--- config.mk ---
export PLATFORM = ihp-sg13g2
export DESIGN_NAME = alu_op_issue_flat
export DESIGN_NICKNAME = d
export VERILOG_FILES = /design/src/rtl/alu_pkg.sv /design/src/rtl/alu_op_issue_if.sv /design/src/rtl/alu_op_decode.sv /design/src/rtl/alu_op_issue.sv /design/src/flat_wrapper.sv
export SDC_FILE = /design/constraint.sdc
export NUM_CORES = 1
export LEC_CHECK = 0
export BUFFER_PORTS_ARGS = -buffer_cell sg13g2_buf_2
export CORE_MARGIN = 25
export CORE_UTILIZATION = 57
export CTS_BUF_LIST = sg13g2_buf_2 sg13g2_buf_4 sg13g2_buf_8
export CTS_CLUSTER_SIZE = 5
export DETAILED_ROUTE_END_ITERATION = 8
export HOLD_SLACK_MARGIN = 0.1
export PLACE_DENSITY = 0.81
export SLEW_MARGIN = 20
export SYNTH_ARGS = -nofsm -noshare
export SYNTH_HDL_FRONTEND = slang
export SYNTH_SLANG_ARGS = --single-unit
--- constraint.sdc ---
create_clock -name clk -period 1.05 [get_ports clk]
set_input_delay 0.1575 -clock clk [delete_from_list [all_inputs] [get_ports clk]]
set_output_delay 0.1575 -clock clk [all_outputs]
set_load 0.05 [all_outputs]
--- src/rtl/alu_pkg.sv ---
// Shared types for the ALU control path: operation and branch-type codes,
// RV32I major opcodes and the decoded control bundle.
package alu_pkg;

    localparam int ALU_OP_W  = 4;
    localparam int BR_TYPE_W = 3;

    typedef enum logic [ALU_OP_W-1:0] {
        ALU_AND  = 4'd0,
        ALU_OR   = 4'd1,
        ALU_ADD  = 4'd2,
        ALU_SLL  = 4'd3,
        ALU_SRA  = 4'd4,
        ALU_SRL  = 4'd5,
        ALU_SUB  = 4'd6,
        ALU_XOR  = 4'd7,
        ALU_SLT  = 4'd8,
        ALU_SLTU = 4'd9
    } alu_op_e;

    typedef enum logic [BR_TYPE_W-1:0] {
        BR_NONE = 3'b000,
        BR_BNE  = 3'b001,
        BR_BEQ  = 3'b010,
        BR_BLT  = 3'b100,
        BR_BGE  = 3'b101,
        BR_BLTU = 3'b110,
        BR_BGEU = 3'b111
    } br_type_e;

    localparam logic [6:0] OP_R      = 7'b0110011;
    localparam logic [6:0] OP_IMM    = 7'b0010011;
    localparam logic [6:0] OP_LOAD   = 7'b0000011;
    localparam logic [6:0] OP_STORE  = 7'b0100011;
    localparam logic [6:0] OP_LUI    = 7'b0110111;
    localparam logic [6:0] OP_AUIPC  = 7'b0010111;
    localparam logic [6:0] OP_JAL    = 7'b1101111;
    localparam logic [6:0] OP_JALR   = 7'b1100111;
    localparam logic [6:0] OP_BRANCH = 7'b1100011;

    typedef struct packed {
        alu_op_e  Operation;
        br_type_e Branch_Type;
        logic     AluSrc;
        logic     illegal;
    } alu_ctrl_t;

endpackage

--- src/rtl/alu_op_issue_if.sv ---
// Decode-side offer and EX-side delivery of ALU control, valid/ready on both.
interface alu_op_issue_if
    import alu_pkg::*;
#(
    parameter int OPCODE_LENGTH = ALU_OP_W,
    parameter int BRTYPE_WIDTH  = BR_TYPE_W
);
    logic                     id_valid;
    logic                     id_ready;
    logic [6:0]               id_opcode;
    logic [2:0]               id_funct3;
    logic                     id_funct7b5;
    logic                     ex_valid;
    logic                     ex_ready;
    logic [OPCODE_LENGTH-1:0] ex_Operation;
    logic [BRTYPE_WIDTH-1:0]  ex_Branch_Type;
    logic                     ex_AluSrc;
    logic                     ex_illegal;

    modport master (
        output id_valid, id_opcode, id_funct3, id_funct7b5, ex_ready,
        input  id_ready, ex_valid, ex_Operation, ex_Branch_Type,
        input  ex_AluSrc, ex_illegal
    );

    modport slave (
        input  id_valid, id_opcode, id_funct3, id_funct7b5, ex_ready,
        output id_ready, ex_valid, ex_Operation, ex_Branch_Type,
        output ex_AluSrc, ex_illegal
    );
endinterface

--- src/rtl/alu_op_decode.sv ---
// Combinational RV32I field decode into ALU operation, branch type,
// operand-B select and illegal flag.
module alu_op_decode
    import alu_pkg::*;
(
    input  logic [6:0] opcode,
    input  logic [2:0] funct3,
    input  logic       funct7b5,
    output alu_ctrl_t  ctrl
);

    alu_op_e alu_fn;

    // Shared R/I funct3 table; the R-type SUB override is applied below.
    always_comb begin
        alu_fn = ALU_ADD;
        unique case (funct3)
            3'b000: alu_fn = ALU_ADD;
            3'b001: alu_fn = ALU_SLL;
            3'b010: alu_fn = ALU_SLT;
            3'b011: alu_fn = ALU_SLTU;
            3'b100: alu_fn = ALU_XOR;
            3'b101: alu_fn = funct7b5 ? ALU_SRA : ALU_SRL;
            3'b110: alu_fn = ALU_OR;
            3'b111: alu_fn = ALU_AND;
        endcase
    end

    always_comb begin
        ctrl.Operation   = ALU_ADD;
        ctrl.Branch_Type = BR_NONE;
        ctrl.AluSrc      = 1'b0;
        ctrl.illegal     = 1'b0;
        unique case (opcode)
            OP_R: begin
                if (funct3 == 3'b000 && funct7b5)
                    ctrl.Operation = ALU_SUB;
                else
                    ctrl.Operation = alu_fn;
            end
            OP_IMM: begin
                ctrl.Operation = alu_fn;
                ctrl.AluSrc    = 1'b1;
            end
            OP_LOAD, OP_STORE, OP_LUI,
            OP_AUIPC, OP_JAL, OP_JALR: begin
                ctrl.AluSrc = 1'b1;
            end
            OP_BRANCH: begin
                ctrl.Operation = ALU_SUB;
                unique case (funct3)
                    3'b000: ctrl.Branch_Type = BR_BEQ;
                    3'b001: ctrl.Branch_Type = BR_BNE;
                    3'b100: ctrl.Branch_Type = BR_BLT;
                    3'b101: ctrl.Branch_Type = BR_BGE;
                    3'b110: ctrl.Branch_Type = BR_BLTU;
                    3'b111: ctrl.Branch_Type = BR_BGEU;
                    3'b010, 3'b011: ctrl.illegal = 1'b1;
                endcase
            end
            default: begin
                ctrl.illegal = 1'b1;
            end
        endcase
    end

endmodule

--- src/rtl/alu_op_issue.sv ---
// ID/EX boundary for ALU control: decode, then a main register plus a
// one-entry skid so id_ready never depends combinationally on ex_ready.
module alu_op_issue
    import alu_pkg::*;
#(
    parameter int OPCODE_LENGTH = ALU_OP_W,
    parameter int BRTYPE_WIDTH  = BR_TYPE_W
)(
    input  logic         clk,
    input  logic         reset,
    input  logic         flush,
    alu_op_issue_if.slave bus
);

    alu_ctrl_t dec;
    alu_ctrl_t main_q, main_d;
    alu_ctrl_t skid_q, skid_d;
    logic      main_v_q, main_v_d;
    logic      skid_v_q, skid_v_d;
    logic      id_rdy;
    logic      accept;
    logic      pop;

    alu_op_decode u_decode (
        .opcode   (bus.id_opcode),
        .funct3   (bus.id_funct3),
        .funct7b5 (bus.id_funct7b5),
        .ctrl     (dec)
    );

    assign id_rdy = !skid_v_q && !reset;
    assign accept = bus.id_valid && id_rdy;
    assign pop    = main_v_q && bus.ex_ready;

    always_comb begin
        main_d   = main_q;
        main_v_d = main_v_q;
        skid_d   = skid_q;
        skid_v_d = skid_v_q;
        if (flush) begin
            main_v_d = 1'b0;
            skid_v_d = 1'b0;
        end else if (!main_v_q || pop) begin
            if (skid_v_q) begin
                main_d   = skid_q;
                main_v_d = 1'b1;
                skid_v_d = accept;
                if (accept)
                    skid_d = dec;
            end else begin
                main_v_d = accept;
                if (accept)
                    main_d = dec;
            end
        end else if (accept) begin
            skid_d   = dec;
            skid_v_d = 1'b1;
        end
    end

    always_ff @(posedge clk) begin
        if (reset) begin
            main_q   <= '0;
            skid_q   <= '0;
            main_v_q <= 1'b0;
            skid_v_q <= 1'b0;
        end else begin
            main_q   <= main_d;
            skid_q   <= skid_d;
            main_v_q <= main_v_d;
            skid_v_q <= skid_v_d;
        end
    end

    assign bus.id_ready       = id_rdy;
    assign bus.ex_valid       = main_v_q;
    assign bus.ex_Operation   = OPCODE_LENGTH'(main_q.Operation);
    assign bus.ex_Branch_Type = BRTYPE_WIDTH'(main_q.Branch_Type);
    assign bus.ex_AluSrc      = main_q.AluSrc;
    assign bus.ex_illegal     = main_q.illegal;

endmodule
--- src/flat_wrapper.sv ---
// flat-port wrapper written by rule: the top's interface ports become plain ports
module alu_op_issue_flat import alu_pkg::*;
#(
    parameter int OPCODE_LENGTH = ALU_OP_W,
    parameter int BRTYPE_WIDTH  = BR_TYPE_W
)
  (clk, reset, flush, bus_id_valid, bus_id_opcode, bus_id_funct3, bus_id_funct7b5, bus_ex_ready, bus_id_ready, bus_ex_valid, bus_ex_Operation, bus_ex_Branch_Type, bus_ex_AluSrc, bus_ex_illegal);
  alu_op_issue_if #(.OPCODE_LENGTH(OPCODE_LENGTH), .BRTYPE_WIDTH(BRTYPE_WIDTH)) bus_i ();
  input  logic clk;
  input  logic reset;
  input  logic flush;
  input wire logic [$bits(bus_i.id_valid)-1:0] bus_id_valid;
  input wire logic [$bits(bus_i.id_opcode)-1:0] bus_id_opcode;
  input wire logic [$bits(bus_i.id_funct3)-1:0] bus_id_funct3;
  input wire logic [$bits(bus_i.id_funct7b5)-1:0] bus_id_funct7b5;
  input wire logic [$bits(bus_i.ex_ready)-1:0] bus_ex_ready;
  output wire logic [$bits(bus_i.id_ready)-1:0] bus_id_ready;
  output wire logic [$bits(bus_i.ex_valid)-1:0] bus_ex_valid;
  output wire logic [$bits(bus_i.ex_Operation)-1:0] bus_ex_Operation;
  output wire logic [$bits(bus_i.ex_Branch_Type)-1:0] bus_ex_Branch_Type;
  output wire logic [$bits(bus_i.ex_AluSrc)-1:0] bus_ex_AluSrc;
  output wire logic [$bits(bus_i.ex_illegal)-1:0] bus_ex_illegal;
  assign bus_i.id_valid = bus_id_valid;
  assign bus_i.id_opcode = bus_id_opcode;
  assign bus_i.id_funct3 = bus_id_funct3;
  assign bus_i.id_funct7b5 = bus_id_funct7b5;
  assign bus_i.ex_ready = bus_ex_ready;
  assign bus_id_ready = bus_i.id_ready;
  assign bus_ex_valid = bus_i.ex_valid;
  assign bus_ex_Operation = bus_i.ex_Operation;
  assign bus_ex_Branch_Type = bus_i.ex_Branch_Type;
  assign bus_ex_AluSrc = bus_i.ex_AluSrc;
  assign bus_ex_illegal = bus_i.ex_illegal;
  alu_op_issue #(.OPCODE_LENGTH(OPCODE_LENGTH), .BRTYPE_WIDTH(BRTYPE_WIDTH)) u_core (.clk(clk), .reset(reset), .flush(flush), .bus(bus_i));
endmodule
--- ihp-sg13g2_excerpts/config.mk ---
# From ihp-sg13g2/config.mk (excerpt)
# A value set with ?= is a default, which the design's own settings replace.
export DONT_USE_CELLS += \
sg13g2_lgcp_1 \
sg13g2_sighold \
sg13g2_slgcp_1 \
sg13g2_dfrbp_2
export MIN_ROUTING_LAYER    ?= Metal2
export MAX_ROUTING_LAYER    ?= Metal5
--- ihp-sg13g2_excerpts/tech.lef ---
# From ihp-sg13g2/lef/sg13g2_tech.lef (excerpt)
LAYER Metal1
  TYPE ROUTING ;
  DIRECTION HORIZONTAL ;
  PITCH 0.42 ;
  WIDTH 0.16 ;
END Metal1
LAYER Metal2
  TYPE ROUTING ;
  DIRECTION VERTICAL ;
  PITCH 0.48 ;
  WIDTH 0.20 ;
END Metal2
LAYER Metal3
  TYPE ROUTING ;
  DIRECTION HORIZONTAL ;
  PITCH 0.42 ;
  WIDTH 0.20 ;
END Metal3
LAYER Metal4
  TYPE ROUTING ;
  DIRECTION VERTICAL ;
  PITCH 0.48 ;
  WIDTH 0.20 ;
END Metal4
LAYER Metal5
  TYPE ROUTING ;
  DIRECTION HORIZONTAL ;
  PITCH 0.42 ;
  WIDTH 0.20 ;
END Metal5
# From ihp-sg13g2/lef/sg13g2_stdcell.lef (excerpt)
SITE CoreSite
  CLASS CORE ;
  SIZE 0.48 BY 3.78 ;
END CoreSite
--- ihp-sg13g2_excerpts/setRC.tcl ---
# From ihp-sg13g2/setRC.tcl (excerpt)
# Resistance in kohm and capacitance in pF, per um of wire. Final timing uses extracted values instead.
set_layer_rc -layer Metal2 -resistance 2.53519E-03 -capacitance 1.69121E-04
set_layer_rc -layer Metal3 -resistance 1.54329E-03 -capacitance 1.82832E-04
set_layer_rc -layer Metal4 -resistance 6.31424E-04 -capacitance 1.66454E-04
set_layer_rc -layer Metal5 -resistance 6.84051E-04 -capacitance 8.57431E-05
set_wire_rc -signal -resistance 2.07259E-03 -capacitance 1.73072E-04
set_wire_rc -clock -resistance 2.48603E-03 -capacitance 1.44812E-04
--- ihp-sg13g2_excerpts/cells.lib ---
/* Excerpt of the cell library that the flow read, with its values unchanged. It holds, for a
   selection of cell families, the type with the most total area after synthesis of the first run.
   It also covers part of the worst setup path after synthesis of the first run. Some of that path's
   arcs have their delay table, in full. Everything else is left out. */
/* ihp-sg13g2/lib/sg13g2_stdcell_typ_1p20V_25C.lib */
library (sg13g2_stdcell_typ_1p20V_25C) {
  delay_model : table_lookup;
  capacitive_load_unit (1,pf);
  leakage_power_unit : "1pW";
  time_unit : "1ns";
  voltage_unit : "1V";
  nom_temperature : 25;
  nom_voltage : 1.2;
  operating_conditions (sg13g2_stdcell_typ_1p20V_25C) {
    process : 1;
    temperature : 25;
    voltage : 1.2;
  }
  lu_table_template (TIMING_DELAY_7x7ds1) {
    variable_1 : input_net_transition;
    variable_2 : total_output_net_capacitance;
  }
  cell (sg13g2_a21oi_1) {
    area : 9.072;
    cell_leakage_power : 114.477;
    pin (Y) {
      direction : "output";
      function : "!((A1*A2)+B1)";
    }
    pin (A1) {
      direction : "input";
      capacitance : 0.00301392;
    }
    pin (A2) {
      direction : "input";
      capacitance : 0.00304949;
    }
    pin (B1) {
      direction : "input";
      capacitance : 0.00287829;
    }
  }
  cell (sg13g2_buf_8) {
    area : 23.5872;
    pin (X) {
      direction : "output";
      function : "A";
      timing () {
        related_pin : "A";
        timing_sense : positive_unate;
        timing_type : combinational;
        cell_fall (TIMING_DELAY_7x7ds1) {
          index_1 ("0.0186, 0.0966, 0.174, 0.3294, 0.6408, 1.263, 2.5074");
          index_2 ("0.001, 0.1872, 0.312, 0.5184, 0.864, 1.44, 2.4");
          values ( \
            "0.0630408, 0.128584, 0.164302, 0.222447, 0.319423, 0.480942, 0.749679", \
            "0.100198, 0.166951, 0.202729, 0.260967, 0.357986, 0.519298, 0.787991", \
            "0.124937, 0.193854, 0.229647, 0.287936, 0.384826, 0.546217, 0.814808", \
            "0.160674, 0.234479, 0.270332, 0.328381, 0.425315, 0.58644, 0.855168", \
            "0.209615, 0.292884, 0.329405, 0.386781, 0.483137, 0.643491, 0.912004", \
            "0.270826, 0.368124, 0.405768, 0.465241, 0.5607, 0.720198, 0.98756", \
            "0.347584, 0.465706, 0.509064, 0.569767, 0.666411, 0.82741, 1.09411" \
          );
        }
      }
    }
    pin (A) {
      direction : "input";
      capacitance : 0.00856578;
    }
  }
  cell (sg13g2_dfrbpq_1) {
    area : 48.9888;
    cell_leakage_power : 510.516;
    pin (Q) {
      direction : "output";
      function : "IQ";
    }
    pin (CLK) {
      direction : "input";
      capacitance : 0.00276968;
    }
    pin (D) {
      direction : "input";
      capacitance : 0.00141962;
    }
    pin (RESET_B) {
      direction : "input";
      capacitance : 0.00508666;
    }
    ff (IQ,IQN) {
      clear : "RESET_B'";
      clocked_on : "CLK";
      next_state : "D";
    }
  }
  cell (sg13g2_nand2_1) {
    area : 7.2576;
    cell_leakage_power : 81.2456;
    pin (Y) {
      direction : "output";
      function : "!(A*B)";
    }
    pin (A) {
      direction : "input";
      capacitance : 0.00288593;
    }
    pin (B) {
      direction : "input";
      capacitance : 0.00297812;
    }
  }
  cell (sg13g2_nor2_1) {
    area : 7.2576;
    pin (Y) {
      direction : "output";
      function : "!(A+B)";
      timing () {
        related_pin : "A";
        timing_sense : negative_unate;
        timing_type : combinational;
        cell_rise (TIMING_DELAY_7x7ds1) {
          index_1 ("0.0186, 0.0966, 0.174, 0.3294, 0.6408, 1.263, 2.5074");
          index_2 ("0.001, 0.0234, 0.039, 0.0648, 0.108, 0.18, 0.3");
          values ( \
            "0.0419479, 0.172917, 0.262696, 0.410879, 0.65908, 1.07259, 1.76256", \
            "0.0656106, 0.20404, 0.294121, 0.442904, 0.691418, 1.10509, 1.79543", \
            "0.078468, 0.231196, 0.322426, 0.471306, 0.720053, 1.13415, 1.82326", \
            "0.0942048, 0.278964, 0.376611, 0.528871, 0.778382, 1.19248, 1.88214", \
            "0.113173, 0.354733, 0.468592, 0.635964, 0.89528, 1.31255, 2.0027", \
            "0.138483, 0.462657, 0.607311, 0.806095, 1.09842, 1.54006, 2.23976", \
            "0.171975, 0.607649, 0.801928, 1.06065, 1.41535, 1.92632, 2.68189" \
          );
        }
      }
    }
    pin (A) {
      direction : "input";
      capacitance : 0.00304068;
    }
    pin (B) {
      direction : "input";
      capacitance : 0.00291906;
    }
  }
  cell (sg13g2_o21ai_1) {
    area : 9.072;
    cell_leakage_power : 126.64;
    pin (Y) {
      direction : "output";
      function : "!((A1+A2)*B1)";
      timing () {
        related_pin : "A2";
        timing_sense : negative_unate;
        timing_type : combinational;
        cell_rise (TIMING_DELAY_7x7ds1) {
          index_1 ("0.0186, 0.0966, 0.174, 0.3294, 0.6408, 1.263, 2.5074");
          index_2 ("0.001, 0.0234, 0.039, 0.0648, 0.108, 0.18, 0.3");
          values ( \
            "0.0584838, 0.216364, 0.323736, 0.501108, 0.797254, 1.29094, 2.11355", \
            "0.0878974, 0.251992, 0.359716, 0.537206, 0.834034, 1.32767, 2.1505", \
            "0.108542, 0.286795, 0.394957, 0.572486, 0.869307, 1.3633, 2.186", \
            "0.138326, 0.351492, 0.466028, 0.646014, 0.942668, 1.43697, 2.25916", \
            "0.182284, 0.454787, 0.590403, 0.787454, 1.09313, 1.58775, 2.4096", \
            "0.246029, 0.602823, 0.773941, 1.01491, 1.36082, 1.8818, 2.7062", \
            "0.341258, 0.812032, 1.03885, 1.34698, 1.78162, 2.39048, 3.28783" \
          );
        }
      }
    }
    pin (A1) {
      direction : "input";
      capacitance : 0.00337155;
    }
    pin (A2) {
      direction : "input";
      capacitance : 0.0033406;
    }
    pin (B1) {
      direction : "input";
      capacitance : 0.00320963;
    }
  }
}
* The excerpt's cells in the synthesized netlist of the first run
Instances and area:
- dfrbpq_1 | count 20, total area 979.8 um^2
- a21oi_1 | count 18, total area 163.3 um^2
- o21ai_1 | count 15, total area 136.1 um^2
- nand2_1 | count 17, total area 123.4 um^2
- nor2_1 | count 11, total area 79.8 um^2
- buf_8 | count 3, total area 70.8 um^2
- other types (24) | count 69, total area 718.5 um^2
- total | count 153, total area 2271.6 um^2

* Cell delays on the worst setup path before layout of the first run
OpenSTA, ideal clock, no wires.
Launch: path type register to register, launch clock arrival 0.0000 ns
Arc by arc:
- dfrbpq_1 | timing arc CLK to Q, transitions rise to fall, slew at the input 0.0000 ns, output load 0.0084 pF, arc delay 0.1635 ns, arrival at the output 0.1635 ns
- buf_8 | timing arc A to X, transitions fall to fall, slew at the input 0.0358 ns, output load 0.0207 pF, arc delay 0.0782 ns, arrival at the output 0.2417 ns
- buf_1 | timing arc A to X, transitions fall to fall, slew at the input 0.0239 ns, output load 0.0294 pF, arc delay 0.1237 ns, arrival at the output 0.3653 ns
- nor2_1 | timing arc A to Y, transitions fall to rise, slew at the input 0.0977 ns, output load 0.0529 pF, arc delay 0.3748 ns, arrival at the output 0.7402 ns
- nand2_1 | timing arc A to Y, transitions rise to fall, slew at the input 0.4444 ns, output load 0.0032 pF, arc delay 0.1113 ns, arrival at the output 0.8515 ns
- o21ai_1 | timing arc A2 to Y, transitions fall to rise, slew at the input 0.0914 ns, output load 0.0014 pF, arc delay 0.0890 ns, arrival at the output 0.9404 ns
End of the path: arrival 0.9404 ns, required time 0.9206 ns, path slack -0.0198 ns

==> reports/summary.log, run 1 <==
[synthesis] area leader, netlist sg13g2_dfrbpq_1
[place] post-DP HPWL 3853 um
[synthesis] cell count after synthesis 153
[synthesis] number of flip-flops and latches in the synthesized netlist 20
[critical_path] data required time of the worst path 1.11 ns
[critical_path] CP Max Fanout 7
[synthesis] syn_area_per_cell 14.85 um^2
[final_layout] commonest non-fill, non-tap cell in the layout sg13g2_buf_2
[drt] residual DRC count 0
[synthesis] area share of the largest cell type after synthesis 0.4313
[synthesis] Synthesis Warnings 1
[timing] setup TNS 0 ns
[timing] RSZ-0062 raised after global routing false
[global_routing] GR Overflow Total 0
[cts] Max clock buf depth 2
[final_layout] total area of multi-input combinational cells 1129 um^2
[global_routing] pin count of the biggest net entering global routing 9
[drt] number of search-and-repair iterations in the first detailed-routing pass 4
[final_layout] nets 231
[final_layout] layout filler cell count 196
[cts] Skew-Pair Late Insertion Delay 0.19 ns
[floorplanning] die outline area 12800 um^2
[cts] clock transition at the register clock pins on the worst setup and hold paths after CTS 0.06 ns
[run] max capacitance violation total 0
[pwr] logic gate share of total power 0.126
[cts] number of buffers inserted during clock tree synthesis 5
[synthesis] cell area after synthesis 2272 um^2
[drt] aggregate routed wire length 4773 um
[floorplanning] Die W 113.1 um
[synthesis] largest cells by area after synthesis sg13g2_dfrbpq_1 (43%), sg13g2_a21oi_1 (7.2%), sg13g2_o21ai_1 (6.0%), sg13g2_nand2_1 (5.4%), sg13g2_nand3_1 (3.6%)
[timing] max-fanout violation count 0
[timing] Hold Fails Final Rpt 0
[timing] worst slew pin tran 0.3044 ns
[floorplanning] io pins 27
[drt] DR vias/cell 5.873
[synthesis] Seq/Total Area, Yosys 0.4313
[final_layout] commonest cells after routing, fill and taps aside sg13g2_buf_2 (32), sg13g2_tiehi (20), sg13g2_dfrbpq_1 (19)
[timing] share of the cycle needed by the critical path after routing 0.9317
[timing] tightest slew margin relative to the limit 0.8786
[pwr] internal power contribution 1213 uW
[floorplanning] Core Area 3774 um^2
[place] final RePlAce weighted congestion 0.5052
[timing] max-slew violation count 0
[pwr] pwr/cell area 543.5 nW/um^2
[drt] antenna viol nets, final 0
[final_layout] proportion of layout cells with a drive suffix above 1 0.2066
[pwr] Worst IR Drop VDD 6938 uV
[pwr] leak pwr 0.07505 uW
[global_routing] antenna violations before repair 0
[global_routing] wire length of the first global-routing pass 7732 um
[cts] master cell of the clock root buffer sg13g2_buf_2
[cts] number of levels the H-tree was split into 2
[pwr] sequential cell fraction of total power 0.705
[run_status] run status complete, no violations
[cts] quantity of hold-fixing buffers added after cts 0
[cts] CTS sink count 20
[place] number of buffers added on ports 26
[pwr] switching power summed over all nets 283.2 uW
[final_layout] antenna diode instance count 0
[min_path] min-delay worst type in -> reg
[timing] setup violators final 0
[critical_path] kind of start point of the critical path flop
[floorplanning] tap cells 0
[floorplanning] Chip Height 113.1 um
[final_layout] Sequential Area 981.6 um^2
[min_path] count of cells along the worst hold path 3
[drt] number of DRC markers after the initial detailed-route iteration 77
[pwr] part of the total power dissipated in the clock network 0.169
[critical_path] register-to-register setup slack 0.07 ns
[final_layout] layout overhead on the synthesized area 21.17%
[critical_path] signal arrival time at the worst endpoint 1.04 ns
[pwr] post-route total power 1496 uW
[floorplanning] placement row count 16
[global_routing] total track usage 0.05415
[floorplanning] effective utilization at floorplan 0.6019
[timing] worst-case hold slack 0.1994 ns
[timing] Peak Freq 1.022 GHz
[synthesis] count of cell types in the netlist 30
[drt] vias after detailed routing 1251
[global_routing] vias in the first global route 1267
[timing] Clock Skew 0.008280 ns
[critical_path] r2r worst-path depth 7
[critical_path] start-to-end type of the worst setup path reg -> reg
[cts] clock tree from TritonCTS built
[critical_path] crit path capture type flop
[drt] wire length per cell 22.41 um
[timing] minimum clock period 0.9783 ns
[pwr] fraction of power spent switching nets 0.1893
synth_stat cells:
cell type         n
sg13g2_buf_4      2
sg13g2_buf_8      3
sg13g2_a21oi_1   18
sg13g2_nor2b_1    1
sg13g2_nand2b_2   2
sg13g2_or2_1      3
sg13g2_tiehi      1
sg13g2_nand2_1   17
sg13g2_or4_1      1
sg13g2_mux2_1     2
sg13g2_dfrbpq_1  20
sg13g2_nor3_1     4
sg13g2_buf_1      3
sg13g2_inv_2      1
sg13g2_and3_1     2
sg13g2_nand3_1    9
sg13g2_inv_1      4
sg13g2_o21ai_1   15
sg13g2_a21o_1     1
sg13g2_nand3b_1   4
sg13g2_nor3_2     2
sg13g2_buf_2      1
sg13g2_nor4_1     4
sg13g2_a221oi_1   2
sg13g2_or3_2      1
sg13g2_nand2b_1   7
sg13g2_and2_1     8
sg13g2_a22oi_1    1
sg13g2_nor2_1    11
sg13g2_nand4_1    3
critical path: stages, from the launching register on:
cell and delay (ns):
sg13g2_dfrbpq_2 0.21, sg13g2_inv_2 0.04, sg13g2_a221oi_1 0.15, sg13g2_buf_4 0.16, sg13g2_buf_1 0.09, sg13g2_buf_1 0.08
sg13g2_o21ai_1 0.06, sg13g2_a21oi_1 0.07
kinds of logic after synthesis:
| group | after synthesis | synth area share |
|---|---|---|
| simple gates | 79 | 0.3243 |
| flops | 20 | 0.4313 |
| compound gates | 37 | 0.1549 |
| other cells | 1 | 0.003195 |
| buf+inv | 14 | 0.07029 |
| mux | 2 | 0.01597 |
sequential cells by signal (all words and copies together), names as in the netlist:
signal                     cells
u_core.skid_q                  9
u_core.bus.ex_Operation        4
u_core.bus.ex_Branch_Type      3
u_core.bus.ex_AluSrc           1
u_core.bus.ex_illegal          1
u_core.bus.ex_valid            1
u_core.skid_v_q                1
final cells by class:
cell class	count	share of cell area
flip-flops and latches	20	0.3566
clock buffers	5	0.01648
repair buffers	45	0.1536
tie cells	20	0.05274
multi-input cells	118	0.4100
inverters	5	0.01055
repair_timing:
action	CTS	global route
pin swaps	0	0
hold endpoints to repair	0	0
setup buffers	0	5
gates resized for setup	2	5
endpoints found under the setup margin	1	3
metal layers:
layer | track usage | up-vias | routed length (um)
Metal4 | 0 | 0 | 157
Metal5 | 0 | - | 0
Metal1 | - | 647 | -
Metal3 | 0.08078 | 31 | 2029
Metal2 | 0.1435 | 573 | 2585
path summary, 6_finish.rpt:
path / from / end
setup / recovery: u_core.skid_v_q$_SDFFE_PP0P_ / u_core.bus.ex_Operation[2]$_SDFFE_PP0P_
hold reg to reg: u_core.skid_q[3]$_SDFFE_PP0P_ / u_core.skid_q[3]$_SDFFE_PP0P_
hold / removal: bus_id_funct3[0] / u_core.skid_q[2]$_SDFFE_PP0P_
setup reg to reg: u_core.skid_v_q$_SDFFE_PP0P_ / u_core.bus.ex_Operation[2]$_SDFFE_PP0P_
metrics by stage:
step / cells / area, um^2 / worst slack [ns] / utilization
finish: 213 / 2752 / 0.07169 / 0.7293
CTS: 208 / 2689 / 0.007446 / 0.7125
floorplan: 172 / 2413 / 0.03290 / -
detailed placement: 203 / 2640 / 0.01293 / 0.6995
global placement: 203 / 2640 / 0.05397 / 0.6995
global route: 213 / 2752 / 0.005722 / 0.7293
power by group through the flow:
stage	Sequential, uW	Clock [uW]	Combinational [uW]
global placement	1070	0	174
finish	1050	253	188
detailed placement	1070	0	178
CTS	1050	255	179
floorplan	1100	0	86.9
global route	1050	287	206
Note: power is estimated with default switching activity, not from simulation.
==> run 2, diff against run 1 <==
SETUP_SLACK_MARGIN = 0.3   (was default)
clock period = 1.1 ns   (was 1.05 ns; I/O delays follow)
==> run 2 against run 1 <==
Global-route usage rose by 0.53 points. Clock skew grew 0.0029 ns. Largest power group unchanged. Sequential share of layout area shrank 3.1 points.
==> reports/summary.log, run 2 (synthesized netlist as in run 1, its figures left out) <==
[floorplanning] Core Area 3774 um^2 [unchanged]
[timing] max-slew violation count 0 [unchanged]
[pwr] part of the total power dissipated in the clock network 0.208 [+0.039]
[final_layout] antenna diode instance count 0 [unchanged]
[drt] vias after detailed routing 1310 [+4.7%]
[min_path] Hold Path Origin bus_id_funct3[0]
[pwr] pwr/cell area 502.2 nW/um^2 [-7.6%]
[pwr] internal power contribution 1216 uW [+0.30%]
[timing] worst slew pin tran 0.2611 ns [-0.04330 ns]
[run] max capacitance violation total 0 [unchanged]
[cts] number of buffers inserted during clock tree synthesis 5 [unchanged]
[run_status] run status complete, no violations
[timing] Worst Setup Slack, final 0.1487 ns [+0.07700 ns]
[timing] Peak Freq 1.051 GHz [+2.8%]
[cts] CTS sink count 20 [unchanged]
[final_layout] flip-flop count of the largest register after layout 9 [unchanged]
[cts] Skew-Pair Late Insertion Delay 0.21 ns [+0.02 ns]
[global_routing] GR Overflow Total 0 [unchanged]
[place] number of buffers added on ports 26 [unchanged]
[floorplanning] placement row count 16 [unchanged]
[drt] aggregate routed wire length 5273 um [+10%]
[timing] max-fanout violation count 0 [unchanged]
[final_layout] commonest non-fill, non-tap cell in the layout sg13g2_buf_2
[pwr] leak pwr 0.06667 uW [-11%]
[final_layout] commonest cells after routing, fill and taps aside sg13g2_buf_2 (34), sg13g2_tiehi (20), sg13g2_buf_1 (18), sg13g2_dfrbpq_1 (18)
[critical_path] signal arrival time at the worst endpoint 1.03 ns [about the same]
[place] final RePlAce weighted congestion 0.5294 [+4.8%]
[pwr] Worst IR Drop VDD 2670 uV [-62%]
[drt] wire length per cell 23.54 um [+5.1%]
[critical_path] CP Max Fanout 7 [unchanged]
[final_layout] nets 239 [+3.5%]
[floorplanning] Chip Height 113.1 um [unchanged]
[place] post-DP HPWL 3835 um [-0.47%]
[global_routing] antenna violations before repair 0 [unchanged]
[critical_path] startpoint of the worst register-to-register path u_core.skid_v_q$_SDFFE_PP0P_
[critical_path] kind of start point of the critical path flop
[min_path] min-delay worst type in -> reg
[global_routing] pin count of the biggest net entering global routing 9 [unchanged]
[global_routing] vias in the first global route 1332 [+5.1%]
[floorplanning] die outline area 12800 um^2 [unchanged]
[drt] number of search-and-repair iterations in the first detailed-routing pass 4 [unchanged]
[final_layout] layout overhead on the synthesized area 32.75%
[place] placed cell count 201 [-0.99%]
[timing] minimum clock period 0.9513 ns [-0.02700 ns]
[pwr] fraction of power spent switching nets 0.1968 [+0.007491]
[drt] antenna viol nets, final 0 [unchanged]
[drt] DR vias/cell 5.848 [-0.43%]
[cts] clock tree from TritonCTS built
[pwr] switching power summed over all nets 298.0 uW [+5.2%]
[cts] Max clock buf depth 2 [unchanged]
[critical_path] crit path capture type flop
[floorplanning] effective utilization at floorplan 0.6019 [unchanged]
[cts] master cell of the clock root buffer sg13g2_buf_2
[global_routing] wire length of the first global-routing pass 8244 um [+6.6%]
[drt] residual DRC count 0 [unchanged]
[final_layout] Top reg by flops u_core.skid_q
[pwr] logic gate share of total power 0.128 [+0.002]
[floorplanning] tap cells 0 [unchanged]
[cts] clock transition at the register clock pins on the worst setup and hold paths after CTS 0.07 ns [about the same]
[timing] share of the cycle needed by the critical path after routing 0.8648 [-0.06689]
[final_layout] Layout Cells excl Fill 224 [+5.2%]
[pwr] sequential cell fraction of total power 0.664 [-0.041]
[critical_path] critical path launch point u_core.skid_v_q$_SDFFE_PP0P_
[cts] number of levels the H-tree was split into 2 [unchanged]
[timing] RSZ-0062 raised after global routing true
[critical_path] data required time of the worst path 1.17 ns [+0.06 ns]
[timing] Clock Skew 0.01114 ns [+0.002864 ns]
[final_layout] proportion of layout cells with a drive suffix above 1 0.2946 [+0.08807]
[place] Placement Setup Slack 0.06166 ns [+0.04873 ns]
[floorplanning] Die W 113.1 um [unchanged]
[timing] Hold Fails Final Rpt 0 [unchanged]
[drt] number of DRC markers after the initial detailed-route iteration 157 [+100%]
[timing] setup TNS 0 ns [unchanged]
[timing] worst-case hold slack 0.1943 ns [-0.005070 ns]
[timing] tightest slew margin relative to the limit 0.8959 [+0.01727]
[critical_path] start-to-end type of the worst setup path reg -> reg
[global_routing] total track usage 0.05946 [+0.005317]
[floorplanning] io pins 27 [unchanged]
[timing] setup violators final 0 [unchanged]
==> run 2: critical path, cell delays in order (launching register included) <==
cell             delay (ns)
sg13g2_dfrbpq_2        0.24
sg13g2_inv_4           0.03
sg13g2_a221oi_1        0.14
sg13g2_buf_4           0.17
sg13g2_buf_8           0.08
sg13g2_nand3_1         0.07
sg13g2_o21ai_1         0.09
==> run 2: per-stage QoR <==
| stage | total power, uW | util | cell area (um^2) |
|---|---|---|---|
| floorplan | 1139 | - | 2468 |
| global placement | 1187 | 0.6957 | 2625 |
| detailed placement | 1192 | 0.6957 | 2625 |
| CTS | 1505 | 0.7688 | 2901 |
| global route | 1570 | 0.7990 | 3016 |
| finish | 1515 | 0.7990 | 3016 |
==> run 2: cell type report <==
type	count	area (um^2)
tie cells	20	145.2
flip-flops and latches	20	983.4
clock buffers	8	72.58
repair buffers	53	582.4
multi-input cells	118	1199
fillers	165	758.4
inverters	5	32.66
==> run 2: timing repair <==
action,4_1_cts,5_1_grt
hold buffers,0,0
setup buffers,12,3
gates resized for setup,22,11
setup endpoints to repair,19,20
pin swaps,13,4
==> run 2: path summary, 6_finish.rpt <==
check | endpoint | slack [ns] | depth (start not counted)
min | u_core.skid_q[2]$_SDFFE_PP0P_ | 0.19 | 3
max | u_core.bus.ex_Operation[1]$_SDFFE_PP0P_ | 0.15 | 6
max reg2reg | u_core.bus.ex_Operation[1]$_SDFFE_PP0P_ | 0.15 | 6
min reg2reg | u_core.bus.ex_Operation[1]$_SDFFE_PP0P_ | 0.30 | 2
==> run 2: layer usage <==
layer	vias up	GRT usage	share of wire	wire length, um
Metal5	-	0	0.0028	15
Metal4	2	0	0.066	349
Metal3	55	0.08823	0.42	2212
Metal2	584	0.1582	0.51	2695
Metal1	669	-	-	-
==> run 2: power by group through the flow <==
stage                     logic (uW)  registers (uW)  clock network (uW)
after floorplan                 87.2            1050                   0
after global placement           163            1020                   0
after detailed placement         168            1020                   0
after CTS                        182            1010                 318
after global routing             211            1000                 354
final                            194            1010                 315
==> run 3, diff against run 2 <==
CORE_UTILIZATION = 30   (was 57)
PLACE_DENSITY = 0.46   (was 0.81)
==> run 3 against run 2 <==
Worst setup slack better by 0.014 ns. Power rose by 5.7%. Sequential share of layout area increased by 0.16 points. Sequential cell count stayed put. Critical path depth down 2.
==> reports/summary.log, run 3 (synthesized netlist as in run 1, its figures left out) <==
[global_routing] pin count of the biggest net entering global routing 9 [unchanged]
[timing] Hold Fails Final Rpt 0 [unchanged]
[floorplanning] Die W 137.0 um [+21%]
[pwr] leak pwr 0.2722 uW [+310%]
[timing] Peak Freq 1.066 GHz [+1.4%]
[run_status] run status complete, no violations
[final_layout] nets 242 [+1.3%]
[timing] max-slew violation count 0 [unchanged]
[floorplanning] Chip Height 137.0 um [+21%]
[timing] worst-case hold slack 0.1133 ns [-0.08099 ns]
[global_routing] vias in the first global route 1310 [-1.7%]
[floorplanning] io pins 27 [unchanged]
[global_routing] Global Route Metal3 Usage 0.06343 [-0.02480]
[cts] quantity of hold-fixing buffers added after cts 0 [unchanged]
[cts] clock tree from TritonCTS built
[pwr] pwr/cell area 533.2 nW/um^2 [+6.2%]
[min_path] worst min-delay path endpoint u_core.skid_q[1]$_SDFFE_PP0P_
[global_routing] GR Overflow Total 0 [unchanged]
[min_path] count of cells along the worst hold path 2 [-1]
[drt] wire length per cell 22.34 um [-5.1%]
[cts] number of levels the H-tree was split into 2 [unchanged]
[critical_path] register-to-register setup slack 0.19 ns [+0.04 ns]
[global_routing] gr busiest metal Metal2
[timing] tightest slew margin relative to the limit 0.8838 [-0.01213]
[critical_path] data required time of the worst path 0.94 ns [-0.23 ns]
[drt] DR vias/cell 5.410 [-7.5%]
[global_routing] total track usage 0.03750 [-0.02196]
[floorplanning] Core Area 7185 um^2 [+90%]
[critical_path] end of the worst register-to-register path u_core.bus.ex_illegal$_SDFFE_PP0P_
[pwr] post-route total power 1600 uW [+5.7%]
[final_layout] antenna diode instance count 0 [unchanged]
[global_routing] antenna violations before repair 0 [unchanged]
[global_routing] GR Layer Usage Metal2 0.08924 [-0.06894]
[critical_path] CP Max Fanout 6 [-1]
[drt] number of DRC markers after the initial detailed-route iteration 32 [-80%]
[timing] worst slew pin tran 0.2915 ns [+0.03042 ns]
[pwr] Worst IR Drop VDD 2947 uV [+10%]
[cts] master cell of the clock root buffer sg13g2_buf_4
[final_layout] Layout Cells excl Fill 227 [+1.3%]
[final_layout] proportion of layout cells with a drive suffix above 1 0.2907 [-0.003894]
[drt] antenna viol nets, final 0 [unchanged]
[final_layout] flip-flop count of the largest register after layout 9 [unchanged]
[timing] setup violators final 0 [unchanged]
[place] number of buffers added on ports 26 [unchanged]
[min_path] min-delay worst type in -> reg
[drt] residual DRC count 0 [unchanged]
[place] post-DP HPWL 3914 um [+2.0%]
[timing] max-fanout violation count 0 [unchanged]
[place] final RePlAce weighted congestion 0.4833 [-8.7%]
[drt] aggregate routed wire length 5071 um [-3.8%]
[critical_path] start-to-end type of the worst setup path reg -> out
[critical_path] signal arrival time at the worst endpoint 0.77 ns [-0.26 ns]
[global_routing] Metal4 layer usage reported by global route 0 [unchanged]
[final_layout] Top reg by flops u_core.skid_q
[run] max capacitance violation total 0 [unchanged]
[cts] CTS sink count 20 [unchanged]
[timing] setup TNS 0 ns [unchanged]
[min_path] Hold Path Origin reset
[critical_path] kind of start point of the critical path flop
[floorplanning] tap cells 0 [unchanged]
[drt] number of search-and-repair iterations in the first detailed-routing pass 3 [-1]
[final_layout] post-route core utilization 0.4177 [-0.3814]
[floorplanning] placement row count 22 [+6]
[global_routing] wire length of the first global-routing pass 8064 um [-2.2%]
[final_layout] commonest cells after routing, fill and taps aside sg13g2_buf_2 (34), sg13g2_tiehi (20), sg13g2_buf_1 (19)
[timing] Clock Skew 0.002653 ns [-0.008491 ns]
[floorplanning] effective utilization at floorplan 0.3162 [-0.2858]
[final_layout] layout filler cell count 473 [+190%]
[timing] RSZ-0062 raised after global routing true
[critical_path] r2r worst-path depth 6 [unchanged]
[place] placed cell count 202 [+0.50%]
[final_layout] layout overhead on the synthesized area 32.11%
[final_layout] commonest non-fill, non-tap cell in the layout sg13g2_buf_2
[cts] Skew-Pair Late Insertion Delay 0.19 ns [-0.02 ns]
[cts] clock transition at the register clock pins on the worst setup and hold paths after CTS 0.05 ns [-0.02 ns]
[critical_path] crit path capture type primary output
[cts] Max clock buf depth 2 [unchanged]
[critical_path] startpoint of the worst register-to-register path u_core.skid_v_q$_SDFFE_PP0P_
[drt] vias after detailed routing 1228 [-6.3%]
[timing] share of the cycle needed by the critical path after routing 0.8525 [-0.01234]
[cts] number of buffers inserted during clock tree synthesis 5 [unchanged]
[floorplanning] die outline area 18770 um^2 [+47%]
[timing] minimum clock period 0.9377 ns [-0.01358 ns]
run 3: cell count changes in the layout (fill, tap and decap cells not counted):
cell | before | now
sg13g2_inv_4 | 1 | 0
sg13g2_a21oi_1 | 15 | 17
sg13g2_nor2_1 | 8 | 9
sg13g2_a21oi_2 | 3 | 1
sg13g2_buf_8 | 6 | 5
sg13g2_buf_4 | 2 | 6
sg13g2_nor2_2 | 3 | 2
sg13g2_inv_2 | 0 | 1
sg13g2_nor3_1 | 4 | 3
sg13g2_buf_1 | 18 | 19
sg13g2_nor3_2 | 2 | 3
sg13g2_buf_16 | 1 | 0
run 3: what timing repair did:
action,CTS,global route
pin swaps,7,8
setup buffers,6,11
gates resized for setup,11,11
endpoints found under the setup margin,19,19
run 3: power by group:
| group | internal [uW] | total, uW | switching, uW |
|---|---|---|---|
| Clock | 219 | 407 | 187 |
| Sequential | 1000 | 1010 | 6.34 |
| Combinational | 68.1 | 182 | 114 |
| Total | 1290 | 1600 | 308 |
run 3: metrics by stage:
stage	worst slack, ns	area, um^2
6_report	0.1623	3001
5_1_grt	0.1100	3001
4_1_cts	0.1858	2814
3_5_place_dp	0.01454	2631
3_3_place_gp	0.06470	2631
2_1_floorplan	0.1862	2468
run 3: final cells by class:
| class | count | area [um^2] | area share |
|---|---|---|---|
| clock buffer | 8 | 99.79 | 0.03325 |
| tie | 20 | 145.2 | 0.04837 |
| timing repair buffer | 56 | 551.6 | 0.1838 |
| multi-input combinational | 118 | 1192 | 0.3972 |
| sequential | 20 | 983.4 | 0.3277 |
| inverter | 5 | 29.03 | 0.009674 |
run 3: worst max path at each step:
stage                            startpoint                                         to  slack, ns
4_1_cts        u_core.skid_v_q$_SDFFE_PP0P_         u_core.bus.ex_illegal$_SDFFE_PP0P_       0.19
3_5_place_dp               bus_id_opcode[1]  u_core.bus.ex_Branch_Type[0]$_SDFFE_PP0P_       0.01
6_report       u_core.skid_v_q$_SDFFE_PP0P_                               bus_id_ready       0.16
2_1_floorplan                         reset         u_core.bus.ex_illegal$_SDFFE_PP0P_       0.19
3_3_place_gp               bus_id_opcode[2]  u_core.bus.ex_Branch_Type[0]$_SDFFE_PP0P_       0.06
5_1_grt        u_core.skid_v_q$_SDFFE_PP0P_    u_core.bus.ex_Operation[1]$_SDFFE_PP0P_       0.11
run 3: routing by layer:
layer / wire, um / part of all wire
Metal5: 0 / 0
Metal4: 23 / 0.0045
Metal3: 2301 / 0.45
Metal2: 2746 / 0.54
run 3: worst max-delay path: stages, from the launching register on:
cell and delay (ns):
sg13g2_dfrbpq_2 0.20, sg13g2_buf_1 0.09, sg13g2_buf_8 0.09, sg13g2_nor2_2 0.09
sg13g2_buf_8 0.12
